--- src/rtl/out_port_uart_tx_if.sv ---
// Interface bundling the RO write strobe/data, overflow clear and the UART status outputs.
interface out_port_uart_tx_if;
    logic       o_wen;
    logic [3:0] o_data;
    logic       ovf_clr;
    logic       tx;
    logic       busy;
    logic       fifo_full;
    logic       fifo_empty;
    logic       overflow;

    modport master (
        output o_wen, o_data, ovf_clr,
        input  tx, busy, fifo_full, fifo_empty, overflow
    );

    modport slave (
        input  o_wen, o_data, ovf_clr,
        output tx, busy, fifo_full, fifo_empty, overflow
    );
endinterface

--- src/rtl/out_port_uart_tx.sv ---
// RO nibble -> ASCII hex -> FIFO -> UART TX (8N1, or 8E1 when OUT_UART_PARITY_EN is defined).
// Overflowing pushes are dropped and flagged in a sticky overflow bit.
module out_port_uart_tx #(
    parameter int DEPTH        = 8,
    parameter int CLKS_PER_BIT = 868
) (
    input  logic               clk,
    input  logic               reset,
    out_port_uart_tx_if.slave  bus
);

    localparam int AW = $clog2(DEPTH);
    localparam int CW = AW + 1;
    localparam int BW = $clog2(CLKS_PER_BIT);
    localparam logic [CW-1:0] DEPTH_C   = CW'(DEPTH);
    localparam logic [BW-1:0] BAUD_LAST = BW'(CLKS_PER_BIT - 1);

`ifdef OUT_UART_PARITY_EN
    typedef enum logic [2:0] {IDLE, START, DATA, PARITY, STOP} state_t;
`else
    typedef enum logic [1:0] {IDLE, START, DATA, STOP} state_t;
`endif

    function automatic logic [7:0] hex_ascii(input logic [3:0] nib);
        if (nib < 4'd10) begin
            return 8'h30 + {4'h0, nib};
        end else begin
            return 8'h37 + {4'h0, nib};
        end
    endfunction

    function automatic logic even_parity(input logic [7:0] v);
        return ^v;
    endfunction

    logic [7:0]    mem_q [DEPTH];
    logic [AW-1:0] wr_ptr_q, wr_ptr_d, rd_ptr_q, rd_ptr_d;
    logic [CW-1:0] count_q, count_d;
    logic          ovf_q, ovf_d;
    logic          full_q, full_d, empty_q, empty_d;
    state_t        state_q, state_d;
    logic [BW-1:0] baud_q, baud_d;
    logic [2:0]    bit_q, bit_d;
    logic [7:0]    shift_q, shift_d;
    logic          tx_q, tx_d, busy_q, busy_d;
    logic [7:0]    char_s;
    logic          push_s, pop_s, drop_s, baud_end_s;
`ifdef OUT_UART_PARITY_EN
    logic          par_q, par_d;
`endif

    // FIFO bookkeeping: push/pop decisions, pointers, count, status flags
    always_comb begin
        char_s   = hex_ascii(bus.o_data);
        pop_s    = (state_q == IDLE) && (count_q != {CW{1'b0}});
        push_s   = bus.o_wen && ((count_q < DEPTH_C) || pop_s);
        drop_s   = bus.o_wen && !push_s;
        wr_ptr_d = wr_ptr_q;
        rd_ptr_d = rd_ptr_q;
        count_d  = count_q;
        if (push_s) begin
            wr_ptr_d = wr_ptr_q + {{(AW-1){1'b0}}, 1'b1};
        end else begin
            wr_ptr_d = wr_ptr_q;
        end
        if (pop_s) begin
            rd_ptr_d = rd_ptr_q + {{(AW-1){1'b0}}, 1'b1};
        end else begin
            rd_ptr_d = rd_ptr_q;
        end
        if (push_s && !pop_s) begin
            count_d = count_q + {{(CW-1){1'b0}}, 1'b1};
        end else if (pop_s && !push_s) begin
            count_d = count_q - {{(CW-1){1'b0}}, 1'b1};
        end else begin
            count_d = count_q;
        end
        // A drop in the same cycle as a clear keeps the flag set
        if (drop_s) begin
            ovf_d = 1'b1;
        end else if (bus.ovf_clr) begin
            ovf_d = 1'b0;
        end else begin
            ovf_d = ovf_q;
        end
        full_d  = (count_d == DEPTH_C);
        empty_d = (count_d == {CW{1'b0}});
    end

    // TX FSM next state, baud/bit counters, and the value tx will hold next cycle
    always_comb begin
        state_d    = state_q;
        baud_d     = baud_q;
        bit_d      = bit_q;
        shift_d    = shift_q;
`ifdef OUT_UART_PARITY_EN
        par_d      = par_q;
`endif
        baud_end_s = (baud_q == BAUD_LAST);
        case (state_q)
            IDLE: begin
                if (pop_s) begin
                    state_d = START;
                    baud_d  = {BW{1'b0}};
                    shift_d = mem_q[rd_ptr_q];
`ifdef OUT_UART_PARITY_EN
                    par_d   = even_parity(mem_q[rd_ptr_q]);
`endif
                end else begin
                    state_d = IDLE;
                end
            end
            START: begin
                if (baud_end_s) begin
                    state_d = DATA;
                    baud_d  = {BW{1'b0}};
                    bit_d   = 3'd0;
                end else begin
                    baud_d  = baud_q + {{(BW-1){1'b0}}, 1'b1};
                end
            end
            DATA: begin
                if (baud_end_s) begin
                    baud_d = {BW{1'b0}};
                    if (bit_q == 3'd7) begin
`ifdef OUT_UART_PARITY_EN
                        state_d = PARITY;
`else
                        state_d = STOP;
`endif
                    end else begin
                        bit_d   = bit_q + 3'd1;
                        shift_d = {1'b0, shift_q[7:1]};
                    end
                end else begin
                    baud_d = baud_q + {{(BW-1){1'b0}}, 1'b1};
                end
            end
`ifdef OUT_UART_PARITY_EN
            PARITY: begin
                if (baud_end_s) begin
                    state_d = STOP;
                    baud_d  = {BW{1'b0}};
                end else begin
                    baud_d  = baud_q + {{(BW-1){1'b0}}, 1'b1};
                end
            end
`endif
            STOP: begin
                if (baud_end_s) begin
                    state_d = IDLE;
                    baud_d  = {BW{1'b0}};
                end else begin
                    baud_d  = baud_q + {{(BW-1){1'b0}}, 1'b1};
                end
            end
            default: begin
                state_d = IDLE;
                baud_d  = {BW{1'b0}};
            end
        endcase

        // tx is registered from the next state so the line changes with the state flop
        case (state_d)
            IDLE:    tx_d = 1'b1;
            START:   tx_d = 1'b0;
            DATA:    tx_d = shift_d[0];
`ifdef OUT_UART_PARITY_EN
            PARITY:  tx_d = par_d;
`endif
            STOP:    tx_d = 1'b1;
            default: tx_d = 1'b1;
        endcase
        busy_d = (state_d != IDLE);
    end

    // Control and output registers
    always_ff @(posedge clk or posedge reset) begin
        if (reset) begin
            wr_ptr_q <= {AW{1'b0}};
            rd_ptr_q <= {AW{1'b0}};
            count_q  <= {CW{1'b0}};
            ovf_q    <= 1'b0;
            full_q   <= 1'b0;
            empty_q  <= 1'b1;
            state_q  <= IDLE;
            baud_q   <= {BW{1'b0}};
            bit_q    <= 3'd0;
            shift_q  <= 8'h00;
            tx_q     <= 1'b1;
            busy_q   <= 1'b0;
`ifdef OUT_UART_PARITY_EN
            par_q    <= 1'b0;
`endif
        end else begin
            wr_ptr_q <= wr_ptr_d;
            rd_ptr_q <= rd_ptr_d;
            count_q  <= count_d;
            ovf_q    <= ovf_d;
            full_q   <= full_d;
            empty_q  <= empty_d;
            state_q  <= state_d;
            baud_q   <= baud_d;
            bit_q    <= bit_d;
            shift_q  <= shift_d;
            tx_q     <= tx_d;
            busy_q   <= busy_d;
`ifdef OUT_UART_PARITY_EN
            par_q    <= par_d;
`endif
        end
    end

    // Character storage; stale entries are unreachable once the pointers reset
    always_ff @(posedge clk) begin
        if (push_s) begin
            mem_q[wr_ptr_q] <= char_s;
        end
    end

    assign bus.tx         = tx_q;
    assign bus.busy       = busy_q;
    assign bus.fifo_full  = full_q;
    assign bus.fifo_empty = empty_q;
    assign bus.overflow   = ovf_q;

endmodule

--- src/flat_wrapper.sv ---
// flat-port wrapper written by rule: the top's interface ports become plain ports
module out_port_uart_tx_flat 
#(
    parameter int DEPTH        = 8,
    parameter int CLKS_PER_BIT = 868
)
  (clk, reset, bus_o_wen, bus_o_data, bus_ovf_clr, bus_tx, bus_busy, bus_fifo_full, bus_fifo_empty, bus_overflow);
  out_port_uart_tx_if bus_i ();
  input  logic clk;
  input  logic reset;
  input wire logic [$bits(bus_i.o_wen)-1:0] bus_o_wen;
  input wire logic [$bits(bus_i.o_data)-1:0] bus_o_data;
  input wire logic [$bits(bus_i.ovf_clr)-1:0] bus_ovf_clr;
  output wire logic [$bits(bus_i.tx)-1:0] bus_tx;
  output wire logic [$bits(bus_i.busy)-1:0] bus_busy;
  output wire logic [$bits(bus_i.fifo_full)-1:0] bus_fifo_full;
  output wire logic [$bits(bus_i.fifo_empty)-1:0] bus_fifo_empty;
  output wire logic [$bits(bus_i.overflow)-1:0] bus_overflow;
  assign bus_i.o_wen = bus_o_wen;
  assign bus_i.o_data = bus_o_data;
  assign bus_i.ovf_clr = bus_ovf_clr;
  assign bus_tx = bus_i.tx;
  assign bus_busy = bus_i.busy;
  assign bus_fifo_full = bus_i.fifo_full;
  assign bus_fifo_empty = bus_i.fifo_empty;
  assign bus_overflow = bus_i.overflow;
  out_port_uart_tx #(.DEPTH(DEPTH), .CLKS_PER_BIT(CLKS_PER_BIT)) u_core (.clk(clk), .reset(reset), .bus(bus_i));
endmodule
--- config.mk ---
export PLATFORM = asap7
export DESIGN_NAME = out_port_uart_tx_flat
export DESIGN_NICKNAME = d
export VERILOG_FILES = /design/src/rtl/out_port_uart_tx_if.sv /design/src/rtl/out_port_uart_tx.sv /design/src/flat_wrapper.sv
export SDC_FILE = /design/constraint.sdc
export NUM_CORES = 1
export LEC_CHECK = 0
export BUFFER_PORTS_ARGS = -buffer_cell BUFx2_ASAP7_75t_R
export CAP_MARGIN = 20
export CORE_MARGIN = 0.5
export CORE_UTILIZATION = 56
export CORNER = TC
export CTS_CLUSTER_DIAMETER = 5
export CTS_CLUSTER_SIZE = 30
export DETAILED_ROUTE_END_ITERATION = 12
export GPL_TIMING_DRIVEN = 0
export MAX_ROUTING_LAYER = M5
export PLACE_DENSITY_LB_ADDON = 0.2
export SYNTH_ARGS = -nofsm -noshare
export SYNTH_HDL_FRONTEND = slang
export SYNTH_SLANG_ARGS = --single-unit
--- constraint.sdc ---
# times in ps, capacitances in fF
create_clock -name clk -period 370 [get_ports clk]
set_clock_uncertainty 10 [all_clocks]
set_input_delay 55.5 -clock clk [delete_from_list [all_inputs] [get_ports clk]]
set_output_delay 55.5 -clock clk [all_outputs]
set_load 5 [all_outputs]
## Word-level counts from Yosys, hierarchy flattened

Memory sizes are Yosys's and may differ from the RTL's.
Cells that the tools add are included.

- Bits in registers: 38
- Memory bits (writable): 64
- Output and inout port bits: 5
- Memories: 1

- Add/subtract/negate cells: 8
- Magnitude comparators: 2
- Equality and inequality tests: 13
- Muxes and demuxes: 25
- Reductions and logical operators: 20

Memories:

| memory | depth | bits a word | rd ports | clocked after Yosys merged registers in | wr ports | RTL line | source |
|---|---|---|---|---|---|---|---|
| u_core.mem_q | 8 | 8 | 1 | 0 | 1 | out_port_uart_tx.sv:36 | `logic [7:0] mem_q [DEPTH];` |

Operators with widths:

| operator | number |
|---|---|
| 8-bit two-way mux | 4 |
| 10-bit two-way mux | 2 |
| 10-bit case mux with 2 select lines | 1 |
| 8-bit case mux with 2 select lines | 1 |
| 6-bit by 4-bit adder with 7-bit output (first input constant) | 2 |
| 10-bit by 1-bit adder with 10-bit output (second input constant) | 1 |
| 10-bit == test (second input constant) | 1 |
| 3-bit by 1-bit adder with 3-bit output (second input constant) | 3 |
| 3-bit two-way mux | 3 |
| 2-bit == test (second input constant) | 4 |
| 4-bit < comparator (second input constant) | 2 |
| 2-bit two-way mux | 4 |
| 4-bit two-way mux | 2 |
| 2-bit case mux with 4 select lines | 1 |
| 4-bit AND reduction | 2 |
| 2-bit nonzero test | 4 |
| 2-bit by 1-bit inequality test with 1-bit output (second input constant) | 3 |
| 3-bit case mux with 2 select lines | 1 |
| 1-bit logical AND | 5 |
| 1-bit two-way mux | 5 |
| 4-bit by 1-bit adder with 4-bit output (second input constant) | 1 |
| 2-bit by 1-bit == test with 1-bit output (second input constant) | 2 |
| 4-bit == test (second input constant) | 1 |
| 2-bit zero test | 2 |
| 10 further kinds | 11 |

## Depth between registers and ports, before layout

Gate-level depths: netlist of the first run.

- Word-level depth: 9
- Mapped depth: 7
- Mapped depth without buffers: 5

## Worst setup path after synthesis of the first run

No wires, ideal clock.

- Path kind: flip-flop to flip-flop
- Start: register u_core.baud_q[1]
- End: register u_core.baud_q[9]
- Setup time: 28.3 ps
- Arrival: 262.4 ps
- Required time: 331.7 ps
- Slack: 69.3 ps
- Cell stages (with the launch flop): 7
- Buffers on the path: 1
- Path through: DFFASRHQNx1 BUFx6f OR4x1 OR4x1 OR3x1 OR3x1 OAI21x1

- Cells in the longest elaborated chain, start to end: 3
- Elaborated cells on any way between the ends: 4
- Those cells by class: add/sub (1); eq/ne (1); mux (2)

Ends and longest elaborated chain:

| item | RTL line | source |
|---|---|---|
| start: declaration | out_port_uart_tx.sv:42 | `logic [BW-1:0] baud_q, baud_d;` |
| start signal: assignment | out_port_uart_tx.sv:187 | `baud_q <= {BW{1'b0}};` |
| start signal: assignment | out_port_uart_tx.sv:203 | `baud_q <= baud_d;` |
| 10-bit by 1-bit adder with 10-bit output or 10-bit == test (tied branches) | n/a |  |
| 10-bit two-way mux (*) | out_port_uart_tx.sv:114, out_port_uart_tx.sv:123, out_port_uart_tx.sv:150 |  |
| 10-bit case mux with 2 select lines (*) | out_port_uart_tx.sv:100 | `case (state_q)` |

Every way passes the cells marked *; elsewhere a longest branch is shown, timed or not.
A chain may end at the register's enable or synchronous reset.

## Final worst setup path of the first run

- Start: register u_core.state_q[1]
- End: memory u_core.mem_q[6][1]

- Cells in the longest elaborated chain, start to end: 6

Ends and longest elaborated chain:

| item | RTL line | source |
|---|---|---|
| start: declaration | out_port_uart_tx.sv:41 | `state_t state_q, state_d;` |
| start signal: assignment | out_port_uart_tx.sv:202 | `state_q <= state_d;` |
| 2-bit zero test | out_port_uart_tx.sv:55 | `pop_s = (state_q == IDLE) && (count_q != {CW{1'b0}});` |
| 1-bit logical AND | out_port_uart_tx.sv:55 |  |
| 1-bit logical OR | out_port_uart_tx.sv:56 | `push_s = bus.o_wen && ((count_q < DEPTH_C) \|\| pop_s);` |
| 1-bit logical AND | out_port_uart_tx.sv:56 |  |
| 1-bit two-way mux | out_port_uart_tx.sv:216 | `if (push_s) begin` |
| 1-bit two-way mux (not written as such) | out_port_uart_tx.sv:217 | `mem_q[wr_ptr_q] <= char_s;` |
| end: declaration | out_port_uart_tx.sv:36 |  |

Every way passes these cells.

==> results.cfg, run 1 <==
[outcome]
outcome = finished clean

[grt]
grt_pass1_wl_um = 1930
grt_pass1_vias = 4107
grt_use_total_pct = 14.4
grt.overflow.total = 0
grt_max_degree = 38

[setup_path]
path_class = reg -> reg
cp_max_fo = 10
end_kind = flip-flop
cpMaxStageDelayCell = DFFASRHQNx1
crit_buf_inv = 2
worstSetupStartpointType = flip-flop
r2r_start = u_core.state_q[1]$_DFF_PP0_
worstSetupStartpoint = u_core.state_q[1]$_DFF_PP0_
r2r_setup_slack_ps = 47
cpMostUsedCell = NAND2x1
worst-path-stages = 7
required_ps = 415
cp_cell_sequence = BUFx2, AO21x1, NAND2x1, OR4x1, BUFx3, NAND2x1, OA21x2
crit_family = simple AND/OR/NAND/NOR gates
worst_r2r_path_depth = 7
crit_arrival_ps = 368
r2r-end = u_core.mem_q[6][1]$_DFFE_PP_
crit_path_max_incr_delay_ps = 62
cp-endpoint = u_core.mem_q[6][1]$_DFFE_PP_

[finish]
fillers = 590
instances_no_fill = 623
nets = 548
fin_area_um2 = 70.9
area_growth_pct = 11.5
insertedDiodeCount = 0
drive_gt1_share_pct = 28.3
final_util_pct = 63.6

[power_and_ir_drop]
pwr_density_cell_nw_per_um2 = 6290
irDropWorstVdd_v = 0.00339
p_leak_nw = 66.0

[drt]
drtIter0Drc = 118
postRouteAntennaNets = 0
drc = 0
first_pass_iters = 4
vias = 4445
wl_per_cell_um = 1.88
route.final.wire_length_um = 1170
post_drt_via_cell_ratio = 7.13

[placement]
pre_cts_slack_ps = 52.9
dpl-instance-area_um2 = 68.4
globalplace.congestion = 0.594
placedCellCount = 602
hpwlAfterDp_um = 842
port-buffer-count = 12

[floorplan]
die_h_um = 11.7
pin_count = 13
rows = 39
core_area_um2 = 111
start_util_pct = 57.1
die-area_um2 = 136
die_w_um = 11.7

[timing]
max_slew_margin_pct = 74.1
period_share_pct = 87.2
finalHoldViolCount = 0
setup_viol = 0
post-route-min-period_ps = 323
timing.fmax_mhz = 3100
tns_ps = 0
setup_slack_ps = 47.2
drv_slew = 0
rsz0062_at_grt = no
tightest_slew_ps = 82.8

[yosys]
synthTopCellsByCount = 55 x INVx1, 55 x NAND2x1, 48 x DFFHQNx1
seq_area_frac_synth_pct = 44.0
synth_area_per_cell_um2 = 0.134
yosys.area.top_type = DFFASRHQNx1
synthTopCellsByArea = DFFASRHQNx1 22%, DFFHQNx1 22%, NAND2x1 7.6%, AO21x1 6.2%, OA21x2 6.1%
async_flop_share_pct = 43.5
ys_warn_count = 1
ys_ff_latch = 85
synth_top_flop_cell = DFFHQNx1
synth.cell_area_um2 = 63.6
syn_inst = 476
ys_types = 35
synth_top_area_share_pct = 22.0

[cts]
cts.sinks = 85
clkLatencyLatePin_ps = 69
cts_tree = done
path_clk_slew_ps = 42
cts_setup_buffers = 0
clockBufferDepth = 2
cts_root_buffer = BUFx2
h-tree-depth = 3
numCtsBuffers = 9

[worst_hold_path]
hold_path.class = in -> reg

[run]
max_cap_viol_count = 0
==> cell type report <==
class | count | area, um2 | share of cell area (%)
Tap cell | 78 | 2.27 | 3.21
Clock inverter | 1 | 0.0729 | 0.103
Inverter | 56 | 2.48 | 3.50
Sequential cell | 85 | 28.0 | 39.5
Tie cell | 37 | 1.62 | 2.28
Buffer | 22 | 1.81 | 2.55
Multi-Input combinational cell | 312 | 31.3 | 44.1
Clock buffer | 15 | 1.92 | 2.71
Timing Repair Buffer | 17 | 1.43 | 2.01
==> per-stage QoR <==
step / total power [W] / hold WS [ps]
after CTS: 0.000446 / 7.27
after floorplan: 0.000262 / 40.2
final: 0.000446 / 6.81
after detailed placement: 0.000268 / 43.8
after global placement: 0.000267 / 43.2
after global routing: 0.000458 / 4.38
==> metal layers <==
layer	part of all wire, %	routed length, um	track usage [%]	up-vias
M7	0	0	-	-
M6	0	0	-	0
M5	1.9	22	3.00	0
M4	5.6	65	1.48	28
M3	54	632	24.0	201
M2	38	450	25.1	2492
M1	-	-	-	1724
==> sequential cells by signal, summed over array words and instances (netlist names) <==
register,count
u_core.bus.fifo_empty,1
u_core.rd_ptr_q,3
u_core.wr_ptr_q,3
u_core.bus.overflow,1
u_core.bus.busy,1
u_core.bus.tx,1
u_core.bit_q,3
u_core.bus.fifo_full,1
u_core.shift_q,7
u_core.baud_q,10
u_core.count_q,4
u_core.mem_q,48
u_core.state_q,2
==> worst min-delay path by stage <==
stage	start	to	slack, ps	depth (start not counted)
6_report	bus_ovf_clr	u_core.bus.overflow$_DFFE_PP0P_	7	4
4_1_cts	bus_ovf_clr	u_core.bus.overflow$_DFFE_PP0P_	7	4
3_3_place_gp	u_core.mem_q[3][5]$_DFFE_PP_	u_core.mem_q[3][5]$_DFFE_PP_	43	1
2_1_floorplan	bus_ovf_clr	u_core.bus.overflow$_DFFE_PP0P_	40	1
5_1_grt	bus_ovf_clr	u_core.bus.overflow$_DFFE_PP0P_	4	4
3_5_place_dp	u_core.mem_q[3][5]$_DFFE_PP_	u_core.mem_q[3][5]$_DFFE_PP_	44	1
==> power by group <==
group          total (W)  switching, W  internal, W
Sequential      0.000237    0.00000261     0.000234
Combinational  0.0000221     0.0000144   0.00000765
Clock           0.000187     0.0000918    0.0000954
Total           0.000446      0.000109     0.000337
==> placed cells by master (no fill, tap or decap), types with 3 or more instances in the layout <==
cell         count
NAND2x1         55
INVx1           54
DFFHQNx1        48
AO21x1          45
BUFx2           40
OA21x2          38
DFFASRHQNx1     37
TIEHIx1         37
OA211x2         22
OR3x1           21
OR4x1           17
AND2x2          17
OAI21x1         16
NOR2x1          16
AND3x1          15
XNOR2x2         10
AOI21x1          9
AND4x1           8
OR2x2            6
BUFx3            6
AO32x1           4
OR5x1            3
==> repair_timing <==
action / in CTS / in global routing
hold buffers: 2 / 2
setup endpoints to repair: 0 / 0
resized for setup: 0 / 0
hold endpoints to repair: 1 / 15
==> kinds of logic (layout without fill, tap and decap cells) <==
kind of cell              after synthesis  after routing  synth area share (%)
buffers and inverters                  78            111                  6.71
AOI/OAI and AO/OA                     141            141                  23.6
other                                   1             37                0.0687
and+or+nand+nor                       161            161                  23.1
DFF                                    85             85                  44.0
xor gates and xnor gates               10             10                  2.52
==> tightest hold or removal path: stages <==
cell and delay, ps:
BUFx2 13, BUFx2 15, BUFx2 16, OAI22x1 7
Power figures use the tool's default switching activity.
==> run 2: changes to the inputs <==
--- a/config.mk
+++ b/config.mk
@@ -7,8 +7,10 @@
 export LEC_CHECK = 0
 export BUFFER_PORTS_ARGS = -buffer_cell BUFx2_ASAP7_75t_R
 export CAP_MARGIN = 20
+export CELL_PAD_IN_SITES_DETAIL_PLACEMENT = 0
+export CELL_PAD_IN_SITES_GLOBAL_PLACEMENT = 1
 export CORE_MARGIN = 0.5
-export CORE_UTILIZATION = 56
+export CORE_UTILIZATION = 50
 export CORNER = TC
 export CTS_CLUSTER_DIAMETER = 5
 export CTS_CLUSTER_SIZE = 30
==> run 2 against run 1 <==
Combinational power about the same. Worst setup slack better by 9.4 ps. First-iteration DRC count is 48% lower. Cell count is 0.80% higher. Utilization decreased by 6.5 points. Via count down 2.9%. Die area rose by 11%. Largest cell class unchanged. Design area increased by 0.25%. Sequential power is essentially flat. Fmax up 3.0%. Critical endpoint is now u_core.mem_q[7][0]$_DFFE_PP_. Register-to-register slack better by 9 ps.
==> results.cfg, run 2 (synthesis gave the netlist of run 1 again) <==
[timing]
post-route-min-period_ps = 313
setup_viol = 0
whs_ps = 11.7
finalHoldViolCount = 0
drv_slew = 0
tightest_slew_ps = 85.1
tns_ps = 0
timing.fmax_mhz = 3190
max_slew_margin_pct = 73.4
rsz0062_at_grt = no
period_share_pct = 84.7

[drt]
post_drt_via_cell_ratio = 6.88
dr_wl_m4_um = 56
postRouteAntennaNets = 0
drtIter0Drc = 61
drc = 0
wl_per_cell_um = 1.90
route.final.wire_length_um = 1190
drt-m2-wl_um = 485
vias = 4318
m3_length_um = 625
first_pass_iters = 4

[cts]
clkLatencyLatePin_ps = 65
cts.sinks = 85
path_clk_slew_ps = 25
h-tree-depth = 3
cts_root_buffer = BUFx4
cts_tree = done
numCtsBuffers = 9
clockBufferDepth = 2

[placement]
globalplace.congestion = 0.596
hpwlAfterDp_um = 878
port-buffer-count = 12
placedCellCount = 609

[setup_path]
end_kind = flip-flop
cpMaxStageDelayCell = DFFASRHQNx1
crit_arrival_ps = 356
cpMostUsedCell = NAND2x1
crit_family = simple AND/OR/NAND/NOR gates
worstSetupStartpointType = flip-flop
r2r_start = u_core.state_q[1]$_DFF_PP0_
cp_max_fo = 10
worstSetupStartpoint = u_core.state_q[1]$_DFF_PP0_
path_class = reg -> reg
crit_buf_inv = 2
required_ps = 412
crit_path_max_incr_delay_ps = 57
cp_cell_sequence = BUFx2, AO21x1, NAND2x1, OR4x1, BUFx3, NAND2x1, OA21x2

[finish]
drive_gt1_share_pct = 28.2
insertedDiodeCount = 0
area_growth_pct = 11.7
reg_top3 = u_core.mem_q (48), u_core.baud_q (10), u_core.shift_q (7)
instances_no_fill = 628
largest_reg_flops = 48
layout_common_cells = 55 x NAND2x1, 55 x INVx1, 48 x DFFHQNx1, 45 x AO21x1, 38 x OA21x2
largest-register = u_core.mem_q
nets = 549
fillers = 681

[grt]
grt_max_degree = 15
grt_use_total_pct = 13.3
grt.overflow.total = 0
grt_pass1_vias = 4064
grt_pass1_wl_um = 1940

[power_and_ir_drop]
p_int_w = 0.000337
pwr_density_cell_nw_per_um2 = 6290
seq_power_share_pct = 53.2
combPwrFrac_pct = 4.9
irDropWorstVdd_v = 0.00311
p_leak_nw = 66.0
netSwitchingPower_w = 0.000110
clockPowerShare_pct = 41.9
total_power_w = 0.000447
switching_share_pct = 24.5

[floorplan]
die_w_um = 12.3
die-area_um2 = 151
core_area_um2 = 124
rows = 41
die_h_um = 12.3
start_util_pct = 51.2
pin_count = 13

[run]
max_cap_viol_count = 0

[worst_hold_path]
hold_path.class = in -> async

[outcome]
outcome = finished clean
run 2: path summary, 6_finish.rpt:
check | endpoint | slack, ps | cells after the start
max | u_core.mem_q[7][0]$_DFFE_PP_ | 57 | 7
min | u_core.baud_q[7]$_DFFE_PP0P_ | 12 | 3
max reg2reg | u_core.mem_q[7][0]$_DFFE_PP_ | 57 | 7
min reg2reg | u_core.mem_q[3][5]$_DFFE_PP_ | 43 | 1
max in group asynchronous | u_core.bus.fifo_empty$_DFF_PP1_ | 240 | 5
min in group clk | u_core.bus.overflow$_DFFE_PP0P_ | 16 | 4
run 2: metrics by stage:
stage | util [%] | setup WS, ps | area (um2)
after floorplan | - | 69.3 | 65.2
after global placement | 55.1 | 57.5 | 68.5
after detailed placement | 55.4 | 54.3 | 68.9
after CTS | 57.2 | 55.2 | 71.1
after global routing | 57.2 | 41.0 | 71.1
final | 57.2 | 56.6 | 71.1
run 2: routing by layer:
metal | track usage [%] | up-vias | part of all wire [%]
M6 | - | 0 | 0
M4 | 1.73 | 24 | 4.7
M3 | 21.4 | 147 | 52
M5 | 3.08 | 0 | 1.9
M1 | - | 1726 | -
M2 | 23.5 | 2421 | 41
M7 | - | - | 0
run 2: layout make-up:
class                           count  area (um2)  area share [%]
Multi-Input combinational cell    312        31.3            44.0
Sequential cell                    85        28.0            39.4
Inverter                           56        2.46            3.47
Tap cell                           82        2.39            3.36
Clock buffer                       14        1.82            2.56
Buffer                             22        1.81            2.54
Tie cell                           37        1.62            2.28
Timing Repair Buffer               18        1.53            2.15
Clock inverter                      2       0.146           0.205
run 2: power groups by stage:
stage / clock [W] / sequential [W] / combinational, W
finish: 0.000187 / 0.000238 / 0.0000221
global route: 0.000197 / 0.000238 / 0.0000234
CTS: 0.000189 / 0.000238 / 0.0000220
detailed placement: 0 / 0.000247 / 0.0000215
global placement: 0 / 0.000247 / 0.0000199
floorplan: 0 / 0.000247 / 0.0000154
run 2: what timing repair did:
item | in CTS | in global routing
hold endpoints to repair | 8 | 0
setup buffers | 0 | 0
hold buffers | 3 | 0
resized for setup | 0 | 0
run 2: tightest hold or removal path: cells and delay by family:
family | cells | cell delay (ps)
buf+inv | 3 | 66
==> run 3: changes to the inputs <==
--- a/config.mk
+++ b/config.mk
@@ -5,12 +5,13 @@
 export SDC_FILE = /design/constraint.sdc
 export NUM_CORES = 1
 export LEC_CHECK = 0
+export ABC_AREA = 1
 export BUFFER_PORTS_ARGS = -buffer_cell BUFx2_ASAP7_75t_R
 export CAP_MARGIN = 20
 export CELL_PAD_IN_SITES_DETAIL_PLACEMENT = 0
 export CELL_PAD_IN_SITES_GLOBAL_PLACEMENT = 1
 export CORE_MARGIN = 0.5
-export CORE_UTILIZATION = 50
+export CORE_UTILIZATION = 46
 export CORNER = TC
 export CTS_CLUSTER_DIAMETER = 5
 export CTS_CLUSTER_SIZE = 30
==> constraint.sdc (replaced) <==
# times in ps, capacitances in fF
create_clock -name clk -period 250 [get_ports clk]
set_clock_uncertainty 10 [all_clocks]
set_input_delay 37.5 -clock clk [delete_from_list [all_inputs] [get_ports clk]]
set_output_delay 37.5 -clock clk [all_outputs]
set_load 5 [all_outputs]
==> run 3 against run 2 <==
The flow now finishes with violations (setup timing). Total power rose to 4.9 times the previous value. Critical path depth rose by 1. Non-clock buffer count rose by 52. Largest cell class unchanged. Highest routed layer unchanged.
==> results.cfg, run 3 <==
[outcome]
outcome = complete, but fails checks
violations = setup timing

[cts]
numCtsBuffers = 9
cts.sinks = 85
cts_tree = done
h-tree-depth = 3
cts_root_buffer = BUFx4
clkLatencyLatePin_ps = 65
clockBufferDepth = 2
path_clk_slew_ps = 25

[placement]
port-buffer-count = 11
dpl-instance-area_um2 = 72.8
hpwlAfterDp_um = 865
globalplace.congestion = 0.573
placedCellCount = 637

[setup_path]
crit_arrival_ps = 336
cp_max_fo = 5
end_kind = flip-flop
path_class = reg -> reg
worstSetupStartpointType = flip-flop
required_ps = 303

[timing]
post-route-min-period_ps = 282
period_share_pct = 113
setup_slack_ps = -32.4
tns_ps = -1311
timing.fmax_mhz = 3540
tightest_slew_ps = 97.1
finalHoldViolCount = 0
drv_slew = 0
setup_viol = 71
max_slew_margin_pct = 69.7
rsz0062_at_grt = yes

[grt]
grt_max_degree = 16
grt_pass1_vias = 4258
grt_pass1_wl_um = 2050
grt_use_total_pct = 12.9
grt.overflow.total = 0

[finish]
final_common_cell = AO21x1
nets = 626
reg_top3 = u_core.mem_q (48), u_core.baud_q (10), u_core.shift_q (7)
largest-register = u_core.mem_q
layout_common_cells = 59 x AO21x1, 58 x NOR2x1, 51 x INVx1, 48 x DFFHQNx1, 42 x BUFx3
final_util_pct = 58.2
instances_no_fill = 711
drive_gt1_share_pct = 34.7
largest_reg_flops = 48
fin_area_um2 = 82.9
area_growth_pct = 24.2
insertedDiodeCount = 0

[drt]
postRouteAntennaNets = 0
drt-m2-wl_um = 538
route.final.wire_length_um = 1240
drc = 0
top_layer = M5
post_drt_via_cell_ratio = 6.25
wl_per_cell_um = 1.75
m3_length_um = 605
first_pass_iters = 3
drtIter0Drc = 76
vias = 4443
dr_wl_m4_um = 74

[floorplan]
core_area_um2 = 142
die-area_um2 = 170
start_util_pct = 46.8
pin_count = 13
rows = 44
die_h_um = 13.0
die_w_um = 13.0

[power_and_ir_drop]
p_leak_nw = 72.5
pwr_density_cell_nw_per_um2 = 26500
irDropWorstVdd_v = 0.00649

[yosys]
yosysMostFrequentCell = NOR2x1
synthTopCellsByArea = DFFASRHQNx1 21%, DFFHQNx1 21%, NOR2x1 9.6%, AO21x1 7.7%, AOI21x1 5.2%
ys_ff_latch = 85
yosys.area.top_type = DFFASRHQNx1
syn_inst = 500
async_flop_share_pct = 43.5
ys_types = 35
synthTopCellsByCount = 73 x NOR2x1, 62 x INVx1, 59 x AO21x1
seq_area_frac_synth_pct = 42.0
synth_top_area_share_pct = 21.0
ys_warn_count = 1
synth_area_per_cell_um2 = 0.133
synth.cell_area_um2 = 66.7
synth_top_flop_cell = DFFHQNx1

[run]
max_cap_viol_count = 0

[worst_hold_path]
hold_path.class = in -> async
-- run 3: final timing paths --
path                                               from                           end  slack [ps]  cells past startpoint
setup reg to reg            u_core.state_q[0]$_DFF_PP0_  u_core.mem_q[6][5]$_DFFE_PP_         -32                      8
hold / removal                                    reset  u_core.baud_q[7]$_DFFE_PP0P_          13                      4
setup / recovery            u_core.state_q[0]$_DFF_PP0_  u_core.mem_q[6][5]$_DFFE_PP_         -32                      8
max in group asynchronous                         reset       u_core.bus.tx$_DFF_PP1_         130                      5
hold reg to reg            u_core.mem_q[4][6]$_DFFE_PP_  u_core.mem_q[4][6]$_DFFE_PP_          43                      1
min in group clk                          bus_o_data[2]  u_core.mem_q[7][2]$_DFFE_PP_          14                      3
-- run 3: timing repair --
action | 4_1_cts | 5_1_grt
hold buffers | 4 | 0
endpoints found under the hold margin | 9 | 0
gates cloned | 5 | 0
pin swaps | 24 | 23
setup endpoints to repair | 78 | 77
setup buffers | 42 | 9
gates resized for setup | 59 | 12
-- run 3: cell type report --
class,instances,area (um2)
multi-input combinational,325,35.6
timing repair buffer,72,7.04
fill,810,59.6
clock buffer,15,1.98
inverter,68,3.34
tap,88,2.57
buffer,20,2.65
clock inverter,1,0.0729
tie,37,1.62
sequential,85,28.0
-- run 3: per-layer routing --
layer	global-route usage (%)	vias up
M7	-	-
M6	-	0
M5	3.10	0
M4	1.70	21
M3	19.2	165
M2	24.6	2453
M1	-	1804
-- run 3: cell families (layout without fill, tap and decap cells) --
kind of cell | after synthesis | count (layout) | share of synthesized area, %
other | 1 | 37 | 0.0656
AOI/OAI and AO/OA | 144 | 144 | 22.5
DFF | 85 | 85 | 42.0
buffers and inverters | 89 | 176 | 8.00
and+or+nand+nor | 167 | 167 | 24.1
xor gates and xnor gates | 14 | 14 | 3.37
-- run 3: critical path: stages (launching register included) --
cell         delay (ps)
DFFASRHQNx1          79
AND2x4               33
OAI21x1              15
BUFx6f               23
NOR2x2               17
AND3x4               31
BUFx6f               21
AND2x4               22
AO21x2               25
-- run 3: power by group --
part	internal, W	switching, W	leakage [nW]
Combinational	0.000536	0.000556	52.8
Clock	0.000148	0.000137	2.65
Sequential	0.000680	0.000140	17.1
Total	0.00136	0.000833	72.5
-- run 3: per-stage QoR --
step           hold WS (ps)  power, W  worst slack, ps
2_1_floorplan          40.3   0.00165            -44.7
5_1_grt                10.5   0.00228            -37.9
3_5_place_dp           43.8   0.00176            -68.8
4_1_cts                10.6   0.00218            -31.7
3_3_place_gp           43.0   0.00175            -67.4
6_report               12.6   0.00220            -32.4
